**config.mk**
```make
export PLATFORM = ihp-sg13g2
export DESIGN_NAME = dram_cmd_fsm
export DESIGN_NICKNAME = d
export VERILOG_FILES = /design/src/rtl/dram_pkg.sv /design/src/rtl/dram_cmd_fsm.sv
export SDC_FILE = /design/constraint.sdc
export NUM_CORES = 1
export LEC_CHECK = 0
export ABC_AREA = 1
export BUFFER_PORTS_ARGS = -buffer_cell sg13g2_buf_4
export CORE_MARGIN = 25
export CORE_UTILIZATION = 30
export DETAILED_ROUTE_END_ITERATION = 16
export SKIP_LAST_GASP = 1
export SLEW_MARGIN = 10
export SYNTH_ARGS = -nofsm -noshare
export SYNTH_HDL_FRONTEND = slang
export SYNTH_SLANG_ARGS = --single-unit
```
**constraint.sdc**
```tcl
create_clock -name CLK -period 1.35 [get_ports CLK]
set_clock_uncertainty 0.1 [all_clocks]
set_input_delay 0.3375 -clock CLK [delete_from_list [all_inputs] [get_ports CLK]]
set_output_delay 0.3375 -clock CLK [all_outputs]
set_load 0.005 [all_outputs]
```
**src/rtl/dram_pkg.sv**
```systemverilog
// dram_pkg: address widths and command encoding shared by the DRAM controller blocks
package dram_pkg;
  localparam int BANK_GROUP_BITS = 2;
  localparam int BANK_BITS       = 2;
  localparam int ROW_BITS        = 16;
  localparam int COLUMN_BITS     = 10;
  typedef enum logic [2:0] {
    CMD_NOP  = 3'd0,
    CMD_ACT  = 3'd1,
    CMD_RD   = 3'd2,
    CMD_WR   = 3'd3,
    CMD_PRE  = 3'd4,
    CMD_PREA = 3'd5,
    CMD_REF  = 3'd6
  } cmd_e;
endpackage

```
**src/rtl/dram_cmd_fsm.sv**
```systemverilog
// dram_cmd_fsm: per-request PRE/ACT/RD/WR sequencer with periodic all-bank refresh
module dram_cmd_fsm
  import dram_pkg::*;
#(
  parameter int tRP   = 3,
  parameter int tRCD  = 4,
  parameter int tCL   = 5,
  parameter int tWR   = 6,
  parameter int tRFC  = 10,
  parameter int tREFI = 7800
) (
  input  logic                       CLK,
  input  logic                       nRST,
  input  logic                       req_valid,
  output logic                       req_ready,
  input  logic                       req_write,
  input  logic [BANK_GROUP_BITS-1:0] req_bg,
  input  logic [BANK_BITS-1:0]       req_bank,
  input  logic [ROW_BITS-1:0]        req_row,
  input  logic [COLUMN_BITS-1:0]     req_col,
  input  logic [1:0]                 row_stat,
  output logic                       pol_req_en,
  output logic [BANK_GROUP_BITS-1:0] lk_bg,
  output logic [BANK_BITS-1:0]       lk_bank,
  output logic [ROW_BITS-1:0]        lk_row,
  output logic                       row_resolve,
  output logic                       tACT_done,
  output logic                       tREF_done,
  output logic [2:0]                 cmd,
  output logic [BANK_GROUP_BITS-1:0] cmd_bg,
  output logic [BANK_BITS-1:0]       cmd_bank,
  output logic [ROW_BITS-1:0]        cmd_row,
  output logic [COLUMN_BITS-1:0]     cmd_col,
  output logic                       resp_valid,
  output logic                       resp_write
);
  typedef enum logic [2:0] {
    S_IDLE, S_DECIDE, S_PRE_W, S_ACT_W, S_RW_W, S_RPRE_W, S_REF_W
  } state_e;
  localparam logic [7:0]  RP_M1   = 8'(tRP - 1);
  localparam logic [7:0]  RCD_M1  = 8'(tRCD - 1);
  localparam logic [7:0]  RFC_M1  = 8'(tRFC - 1);
  localparam logic [15:0] REFI_M1 = 16'(tREFI - 1);
  state_e                     state_q, state_d;
  logic [7:0]                 cnt_q, cnt_d;
  logic [15:0]                ref_cnt_q, ref_cnt_d;
  logic                       ref_pend_q, ref_pend_d;
  logic                       wr_q, wr_d;
  logic [BANK_GROUP_BITS-1:0] bg_q, bg_d;
  logic [BANK_BITS-1:0]       bank_q, bank_d;
  logic [ROW_BITS-1:0]        row_q, row_d;
  logic [COLUMN_BITS-1:0]     col_q, col_d;
  logic                       resp_valid_q, resp_valid_d;
  logic                       resp_write_q, resp_write_d;
  logic                       tref_done_q, tref_done_d;
  logic                       go_rw;
  logic [7:0]                 rw_lat;
  cmd_e                       cmd_n;
  assign req_ready  = (state_q == S_IDLE) && !ref_pend_q;
  assign pol_req_en = state_q inside {S_DECIDE, S_PRE_W, S_ACT_W, S_RW_W};
  assign lk_bg      = bg_q;
  assign lk_bank    = bank_q;
  assign lk_row     = row_q;
  assign rw_lat     = wr_q ? 8'(tWR) : 8'(tCL);
  assign cmd        = cmd_n;
  assign cmd_bg     = (cmd_n inside {CMD_ACT, CMD_RD, CMD_WR, CMD_PRE}) ? bg_q : '0;
  assign cmd_bank   = (cmd_n inside {CMD_ACT, CMD_RD, CMD_WR, CMD_PRE}) ? bank_q : '0;
  assign cmd_row    = (cmd_n == CMD_ACT) ? row_q : '0;
  assign cmd_col    = (cmd_n inside {CMD_RD, CMD_WR}) ? col_q : '0;
  assign resp_valid = resp_valid_q;
  assign resp_write = resp_write_q;
  assign tREF_done  = tref_done_q;
  // Next-state, command issue and wait-counter control; commands are decoded in the cycle they issue
  always_comb begin
    state_d      = state_q;
    cnt_d        = (cnt_q == 8'd0) ? 8'd0 : cnt_q - 8'd1;
    ref_cnt_d    = (ref_cnt_q == REFI_M1) ? 16'd0 : ref_cnt_q + 16'd1;
    ref_pend_d   = tref_done_q ? 1'b0 : (ref_pend_q || ref_cnt_q == REFI_M1);
    wr_d         = wr_q;
    bg_d         = bg_q;
    bank_d       = bank_q;
    row_d        = row_q;
    col_d        = col_q;
    resp_valid_d = 1'b0;
    resp_write_d = 1'b0;
    tref_done_d  = 1'b0;
    cmd_n        = CMD_NOP;
    row_resolve  = 1'b0;
    tACT_done    = 1'b0;
    go_rw        = 1'b0;
    unique case (state_q)
      S_IDLE: begin
        if (ref_pend_q && !tref_done_q) begin
          cmd_n   = CMD_PREA;
          cnt_d   = RP_M1;
          state_d = S_RPRE_W;
        end else if (req_valid && req_ready) begin
          wr_d    = req_write;
          bg_d    = req_bg;
          bank_d  = req_bank;
          row_d   = req_row;
          col_d   = req_col;
          state_d = S_DECIDE;
        end
      end
      S_DECIDE: begin
        unique case (row_stat)
          2'b01: go_rw = 1'b1;
          2'b10: begin
            cmd_n   = CMD_ACT;
            cnt_d   = RCD_M1;
            state_d = S_ACT_W;
          end
          2'b11: begin
            cmd_n   = CMD_PRE;
            cnt_d   = RP_M1;
            state_d = S_PRE_W;
          end
          default: cmd_n = CMD_NOP;
        endcase
      end
      S_PRE_W: begin
        if (cnt_q == 8'd0) begin
          cmd_n       = CMD_ACT;
          row_resolve = 1'b1;
          cnt_d       = RCD_M1;
          state_d     = S_ACT_W;
        end
      end
      S_ACT_W: begin
        if (cnt_q == 8'd0) begin
          go_rw     = 1'b1;
          tACT_done = 1'b1;
        end
      end
      S_RW_W: begin
        if (cnt_q == 8'd1) begin
          resp_valid_d = 1'b1;
          resp_write_d = wr_q;
          state_d      = S_IDLE;
        end
      end
      S_RPRE_W: begin
        if (cnt_q == 8'd0) begin
          cmd_n       = CMD_REF;
          cnt_d       = RFC_M1;
          tref_done_d = (RFC_M1 == 8'd0);
          state_d     = (RFC_M1 == 8'd0) ? S_IDLE : S_REF_W;
        end
      end
      S_REF_W: begin
        if (cnt_q == 8'd1) begin
          tref_done_d = 1'b1;
          state_d     = S_IDLE;
        end
      end
      default: state_d = S_IDLE;
    endcase
    if (go_rw) begin
      cmd_n        = wr_q ? CMD_WR : CMD_RD;
      cnt_d        = rw_lat - 8'd1;
      resp_valid_d = (rw_lat == 8'd1);
      resp_write_d = (rw_lat == 8'd1) && wr_q;
      state_d      = (rw_lat == 8'd1) ? S_IDLE : S_RW_W;
    end
  end
  // State, counters, latched request and registered completion strobes
  always_ff @(posedge CLK or negedge nRST) begin
    if (!nRST) begin
      state_q      <= S_IDLE;
      cnt_q        <= '0;
      ref_cnt_q    <= '0;
      ref_pend_q   <= 1'b0;
      wr_q         <= 1'b0;
      bg_q         <= '0;
      bank_q       <= '0;
      row_q        <= '0;
      col_q        <= '0;
      resp_valid_q <= 1'b0;
      resp_write_q <= 1'b0;
      tref_done_q  <= 1'b0;
    end else begin
      state_q      <= state_d;
      cnt_q        <= cnt_d;
      ref_cnt_q    <= ref_cnt_d;
      ref_pend_q   <= ref_pend_d;
      wr_q         <= wr_d;
      bg_q         <= bg_d;
      bank_q       <= bank_d;
      row_q        <= row_d;
      col_q        <= col_d;
      resp_valid_q <= resp_valid_d;
      resp_write_q <= resp_write_d;
      tref_done_q  <= tref_done_d;
    end
  end
endmodule

```
==> metrics, run 1 <==
top layer in use Metal4; GR Util All Layers 5.16%; Max FO, Critical Path 4; DRT iter0 DRCs 109; CP Class register to output port; Routed Antenna Nets 0; global-route wire length before repair about 19000 um; H-tree Lvls 4; worst reg2reg path depth 14; Peak VDD IR ~9.4 mV; Synth cell types 27; xor and xnor fraction of the mapped netlist area about 2.2%; post-DP HPWL 10200 um; simple-gate share of the synthesized area 23.3%; Die ar. 33800 um2; HP Class input pin to register; Hold Crit Depth 2; CP arrival between 1 and 1.5 ns; core area about 18000 um2; Placed Instance Area 7350 um2; WL final 13000 um; nets@finish 541; initial antenna violation count 0; CTS tree built; minimum clock period 1.82 ns; share of layout cells above drive strength 1 42.4%; Worst Setup End Kind output port; pins over their fanout limit 1; CP Data Required Time 0.91 ns; outcome complete, but fails checks; I/O Buffers 95; DR WL Metal3 5640 um; fin crit share 135%; unrepaired setup endpoints after global routing true; Max Slew Vio Count 0; tap cells 0; First-pass DRT Iterations 4; Post-Syn Area 5380 um2; largest family of logic cells by synthesized area simple AND/OR/NAND/NOR gates; failing checks max-fanout violations, negative setup slack; Leak Pwr around 0.65 uW; Syn Nets 337; post-route cell area about 8500 um2; Slew headroom 90.2%; cell taking the most area after synthesis dfrbpq_1; Warnings, synthesis 1; Initial Utilization 30.6%; reg2reg setup slack -0.19 ns; clk buf depth 2; Final WS setup -0.467 ns; # setup viols final 71; sequential area share after synthesis a little under three fifths; Min Hold Slack roughly 0.10 ns; post-synthesis mux area share 10.5%; Max Fclk 0.551 GHz; Die Span X 184 um; vias in the first global route 2781; RD Place Congestion 0.566; max_cap viols 0; Gate Count Post-Synth 301; Hold Crit Start req_row[15]; top cell type's share of synthesized area 56.5%; reg2reg end state_q[0]; Metal4 wire length 296 um; final hold vios 0; CTS Sinks 62; Syn Area/Cell between 15 and 20 um2; diodes inserted 0; Num CTS Buffers 17; largest net degree at the start of global routing 17; Layout area overhead 58.5%; clock slew at reported path FFs 0.03 ns; total gr overflow 0; Final Util 48.4%; Wirelength per Cell roughly 26 um; reg2reg start state_q[0]; die height 184 um; wl on Metal2 7040 um; slew at the pin with the worst max-slew slack between 0.2 and 0.25 ns; Worst Hold Path EP lk_row[15]; Critical Path Source Type register; insertion delay to the later sink of the worst-skew pair 0.33 ns; largest cells by area after synthesis dfrbpq_1 (56%), mux2_1 (10%), nor2b_1 (5.2%), nand2_1 (4.2%), inv_1 (3.3%); Top Ports 96; vias post-DR roughly 2.7k; DRC errors left 0; clock root cell buf_4; FP Rows 35; DR vias/cell 5.40; pwr/cell area 958 nW/um2; Compound-Gate Fraction of Synth Area 3.17%; register bit count reported by yosys between 60 and 70
[timing repair]
action,in CTS,in global routing
gates cloned,0,0
pin swaps,7,15
hold buffers,0,0
hold endpoints to repair,0,0
endpoints found under the setup margin,76,79
resized for setup,53,47
setup buffers,19,13
[sequential cells by signal, indices dropped and copies added (netlist names)]
name,flops
ref_pend_q,1
lk_row,16
cnt_q,8
tREF_done,1
col_q,10
resp_valid,1
lk_bank,2
wr_q,1
state_q,3
ref_cnt_q,16
lk_bg,2
resp_write,1
[critical path, cell delays in order (launching register included)]
cell and delay (ns):
dfrbpq_2 0.20, buf_8 0.08, nor3_2 0.13, inv_2 0.05, nor3_2 0.15, nor2_2 0.14, buf_2 0.12, nor2b_1 0.07
buf_4 0.10
[synth_stat cells (all sizes together)]
library cell,instances
dfrbpq,62
nand2,37
inv,34
mux2,31
nor2b,31
nor2,28
nor3,21
nand3,12
a21oi,10
o21ai,6
xnor2,6
and2,5
buf,5
nor4,3
a21o,2
nand4,2
xor2,2
and3,1
nand2b,1
nand3b,1
or2,1
[per-stage QoR]
| stage | instances | TNS [ns] | setup slack [ns] | power, uW |
|---|---|---|---|---|
| 2_1_floorplan | 301 | -0.0303 | -0.00337 | 4760 |
| 3_3_place_gp | 463 | -5.60 | -0.391 | 6070 |
| 3_5_place_dp | 463 | -6.12 | -0.412 | 6110 |
| 4_1_cts | 496 | -15.10 | -0.453 | 7890 |
| 5_1_grt | 505 | -24.87 | -0.552 | 8580 |
| 6_report | 505 | -19.55 | -0.467 | 8160 |
[power breakdown]
part	switching [uW]	internal, uW
Sequential	274	3320
Combinational	1120	2050
Clock	500	894
Total	1900	6260
[cell type report]
| type | count | area, um2 |
|---|---|---|
| fill | 991 | 9070 |
| sequential | 62 | 3050 |
| timing repair buffer | 190 | 2570 |
| multi-input combinational | 200 | 2300 |
| clock buffer | 17 | 392 |
| inverter | 34 | 207 |
| clock inverter | 2 | 10.9 |
[kinds of logic (layout without fill, tap and decap cells)]
group	count (synthesis)	count (layout)
compound gates	18	18
buf+inv	39	243
simple gates	143	143
mux	31	31
xor+xnor	8	8
flops	62	62
[placed cells by master (no fill, tap or decap), types with 5 or more instances in the layout]
cell type   n
a21oi_1     9
and2_1      5
buf_1      63
buf_16      5
buf_2      13
buf_4      90
buf_8      36
dfrbpq_1   57
dfrbpq_2    5
inv_1      30
inv_2       5
mux2_1     31
nand2_1    23
nand2_2    14
nand3_1    12
nor2_1     17
nor2_2     11
nor2b_1     7
nor2b_2    24
nor3_1     14
nor3_2      7
o21ai_1     6
xnor2_1     6
[layer usage]
metal   vias to the layer above  track usage, %
Metal1                     1447               -
Metal2                     1220            12.7
Metal3                       60            8.45
Metal4                        0               0
Metal5                        -               0
[worst max-delay path by stage]
stage | depth (start not counted) | from | to
after floorplan | 8 | cnt_q[2] | cmd_col[0]
after global placement | 7 | row_stat[1] | cmd_bank[0]
after detailed placement | 7 | row_stat[1] | cmd_bg[0]
after CTS | 8 | cnt_q[6] | cmd_row[0]
after global routing | 8 | state_q[0] | cmd_row[1]
final | 8 | state_q[0] | cmd_row[1]
Power figures use the tool's default switching activity.
==> run 2, diff against run 1 <==
CELL_PAD_IN_SITES_DETAIL_PLACEMENT = 0   (was not set)
CELL_PAD_IN_SITES_GLOBAL_PLACEMENT = 1   (was not set)
MAX_ROUTING_LAYER = Metal4   (was not set)
PLACE_DENSITY_LB_ADDON = 0.1   (was not set)
==> metrics, run 2 (same netlist as run 1, synthesis figures left out) <==
setup_tns -16.29 ns; post-route cell area 8530 um2; Worst Setup End Kind output port; fin crit share 133%; final hold vios 0; Critical Path Source Type register; max_cap viols 0; Layout area overhead 58.8%; largest net degree at the start of global routing 17; unrepaired setup endpoints after global routing true; failing checks max-fanout violations, negative setup slack; GR Util All Layers 7.69%; pwr/cell area around 960 nW/um2; minimum clock period 1.80 ns; vias post-DR 2636; DRC errors left 0; Die Span X about 180 um; core area around 18000 um2; total gr overflow 0; DR vias/cell 5.16; tap cells 0; WL final between 10000 and 15000 um; post-DP HPWL 10400 um; clock slew at reported path FFs 0.03 ns; Wirelength per Cell roughly 26 um; most common cell after layout, fill and taps aside buf_4; Tot Pwr 8200 uW; CP Class register to output port; vias in the first global route 3060; CTS Sinks 62; DRT iter0 DRCs 70; First-pass DRT Iterations 4; die height 184 um; HP Class input pin to register; clock root cell buf_4; Max Slew Vio Count 0; CP Data Required Time 0.91 ns; CP arrival 1.36 ns; Initial Utilization 30.6%; Post-Place Setup Slack -0.345 ns; clk buf depth 2; Top Ports 96; I/O Buffers 95; Layout fillers 1023; most frequent cells in the layout buf_4 (94), buf_1 (62), dfrbpq_1 (56), buf_8 (39), inv_1 (32); Num CTS Buffers 17; pins over their fanout limit 1; Slew headroom between 90% and 100%; diodes inserted 0; Max FO, Critical Path 6; # setup viols final 64; slew at the pin with the worst max-slew slack roughly 0.24 ns; Final Util 48.5%; global-route wire length before repair roughly 21000 um; RD Place Congestion between 0.6 and 0.7; Post-CTS Hold Buffers 0; share of layout cells above drive strength 1 around 43%; insertion delay to the later sink of the worst-skew pair 0.32 ns; reg2reg setup slack -0.10 ns; Die ar. 33800 um2; Final WS setup -0.449 ns; Max Fclk 0.556 GHz; FP Rows 35; Routed Antenna Nets 0; CTS tree built; outcome complete, but fails checks; Placed Instance Area between 7000 and 8000 um2; nets@finish 547; Leak Pwr 0.641 uW; Peak VDD IR 25.2 mV; H-tree Lvls 4; initial antenna violation count 0
## run 2: report_power, final
group	switching, uW	internal, uW	total [uW]
clock network	529	894	1420
registers	257	3320	3580
logic	1120	2070	3200
total	1910	6290	8200
## run 2: area by class of cell
cell class                 count  area [um2]  share of cell area, %
clock buffer                  17         392                   4.59
timing repair buffer         196        2580                   30.2
sequential                    62        3050                   35.7
multi-input combinational    200        2300                   26.9
clock inverter                 2        10.9                  0.128
inverter                      34         210                   2.47
## run 2: worst max-delay path, cell delays in order, from the launching register on
cell	delay [ns]
dfrbpq_2	0.19
nor2_2	0.07
nand3_1	0.12
buf_1	0.11
nor2_2	0.07
nand2_2	0.08
nand2_2	0.06
buf_8	0.09
inv_8	0.04
buf_8	0.07
nor2b_2	0.06
buf_8	0.08
## run 2: worst paths after layout
kind	depth (start not counted)	endpoint	from
setup / recovery	11	cmd_col[9]	cnt_q[2]
hold / removal	2	lk_row[3]	req_row[3]
setup reg to reg	13	state_q[1]	state_q[0]
hold reg to reg	1	ref_cnt_q[8]	ref_cnt_q[8]
max in group asynchronous	2	ref_cnt_q[1]	nRST
min in group asynchronous	1	ref_cnt_q[6]	nRST
## run 2: timing repair
item | CTS | global route
resized for setup | 60 | 43
pin swaps | 13 | 12
endpoints found under the setup margin | 44 | 77
setup buffers | 48 | 15
## run 2: stage by stage
stage          cells  hold WS (ns)
3_5_place_dp     467         0.179
5_1_grt          511        0.0726
6_report         511         0.104
4_1_cts          525        0.0828
3_3_place_gp     467         0.174
2_1_floorplan    301         0.160
## run 2: per-layer routing
layer | vias to the layer above | routed length, um | track usage (%)
Metal4 | 0 | 162 | 0.0533
Metal3 | 36 | 6380 | 9.67
Metal1 | 1453 | - | -
Metal5 | - | 0 | -
Metal2 | 1147 | 6660 | 12.7
==> run 3, diff against run 2 <==
clock period = 1.8 ns   (was 1.35 ns; I/O delays follow)
==> metrics, run 3 (same netlist as run 1, synthesis figures left out) <==
most used cell, CP nor2_2; First-pass DRT Iterations 4; reg2reg end cnt_q[4]; minimum clock period 1.95 ns; slowest stage delay, CP 0.21 ns; wl on Metal2 approximately 6100 um; Wirelength per Cell between 20 and 30 um; fin crit share 108%; slew at the pin with the worst max-slew slack 0.348 ns; core area about 18000 um2; Layout area overhead 50.5%; FP Rows 35; Seq pwr share 46.2%; diodes inserted 0; Worst Hold Path EP ref_cnt_q[8]; NetSw about 1400 uW; Metal4 wire length 315 um; RD Place Congestion 0.715; Int Power 4480 uW; Max Slew Vio Count 0; # setup viols final 32; global-route wire length before repair around 20000 um; tap cells 0; max_cap viols 0; CP Data Required Time 1.25 ns; I/O Buffers 95; FF+latch area 3050 um2; Initial Utilization 30.6%; reg2reg setup slack 0.23 ns; die height between 150 and 200 um; pwr/cell area approximately 720 nW/um2; footprint of the multi-input gates 2300 um2; unrepaired setup endpoints after global routing true; HP Class register to register; vias post-DR 2527; Max FO, Critical Path 8; Final Util 46.0%; total gr overflow 0; pins over their fanout limit 1; setup_tns -3.76 ns; WL final 13000 um; GR Util All Layers roughly 7.6%; clock root cell buf_4; slowest cell on the critical path dfrbpq_2; most frequent cells in the layout buf_4 (88), dfrbpq_1 (56), buf_1 (50), buf_8 (32); Layout fillers between 1k and 1.5k; final hold vios 0; CTS tree built; Routed Antenna Nets 0; nets@finish 515; Max Fclk 0.513 GHz; Slew headroom 86.1%; largest delay contributor family on the critical path simple AND/OR/NAND/NOR gates; Hold Crit Depth 1; switch share between 20% and 30%; DRC errors left 0; Hold Crit Start ref_cnt_q[8]; Clock power frac 18.1%; CTS Sinks 62; outcome complete, but fails checks; Die ar. 33800 um2; worst reg2reg path depth 17; initial antenna violation count 0; Worst Setup End Kind output port; Peak VDD IR just over 8 mV; H-tree Lvls 4; Critical Path Source Type register; Leak Pwr 0.662 uW; Top Ports 96; WP buf/inv 4; CP Class register to output port; Num CTS Buffers 17; clk buf depth 2; worst path cell trace inv_2 > nand2_2 > nor2_2 > buf_1 > nand2_1 > nor2_2 > nor2_2 > buf_8 > nor2b_1 > buf_4; insertion delay to the later sink of the worst-skew pair 0.33 ns; DR WL Metal3 6580 um; combinational cell fraction of total power 35.7%; DR vias/cell 5.28; post-DP HPWL 10100 um; clock slew at reported path FFs 0.03 ns; CP arrival 1.40 ns; Tot Pwr 5840 uW; Final WS setup -0.148 ns; Die Span X approximately 180 um; DRT iter0 DRCs 79; Post-CTS Hold Buffers 0; reg2reg start state_q[2]; failing checks max-fanout violations, negative setup slack; most common cell after layout, fill and taps aside buf_4; share of layout cells above drive strength 1 42.2%; vias in the first global route roughly 2.9k; largest net degree at the start of global routing 17
[run 3: power groups by stage]
stage                     Combinational [uW]  Sequential, uW  Clock (uW)
final                                   2080            2700        1060
after global routing                    2270            2760        1140
after CTS                               1920            2700        1090
after detailed placement                1690            2700           0
after global placement                  1680            2710           0
after floorplan                          908            2650           0
[run 3: worst max-delay path by stage]
stage,start,to,slack [ns],depth (start not counted)
2_1_floorplan,state_q[1],cmd_row[10],0.28,7
3_3_place_gp,row_stat[1],cmd_bg[1],-0.10,7
3_5_place_dp,row_stat[1],cmd_bank[0],-0.1,7
4_1_cts,state_q[2],cnt_q[4],-0.13,24
5_1_grt,state_q[2],cmd_row[9],-0.25,10
6_report,state_q[2],cmd_row[14],-0.15,10
[run 3: what timing repair did]
item / in CTS / in global routing
setup buffers: 37 / 18
endpoints found under the setup margin: 34 / 39
gates resized for setup: 46 / 42
pin swaps: 9 / 11
cloned: 0 / 0
[run 3: worst reg2reg max path: stages (launching register included)]
cell	delay, ns
dfrbpq_2	0.21
inv_2	0.05
nand2_2	0.06
nor2_2	0.09
nand3_1	0.11
buf_1	0.09
buf_1	0.06
buf_1	0.06
buf_1	0.07
buf_1	0.06
buf_1	0.07
buf_1	0.06
buf_1	0.06
buf_1	0.07
buf_1	0.06
buf_1	0.08
nand2_2	0.06
a21oi_2	0.03
[run 3: layout make-up]
class	instances	area share, %
clock inverters	2	0.135
repair buffers	164	26.4
multi-input cells	200	28.4
inverters	34	2.53
flip-flops and latches	62	37.7
clock buffers	17	4.84
[run 3: through the flow]
step                setup WS [ns]  instances  instance area (um2)  hold WS (ns)
finish                     -0.148        479                 8090         0.182
floorplan                   0.281        301                 5380         0.160
CTS                        -0.128        475                 7860         0.189
global route               -0.247        479                 8090         0.178
global placement           -0.102        419                 6930         0.174
detailed placement        -0.0969        419                 6930         0.177
[run 3: metal layers]
layer   vias up  GRT usage, %  share of wire [%]
Metal2     1093          12.0                 47
Metal4        0         0.200                2.4
Metal3       46          9.98                 50
Metal5        -             -                  0
Metal1     1388             -                  -
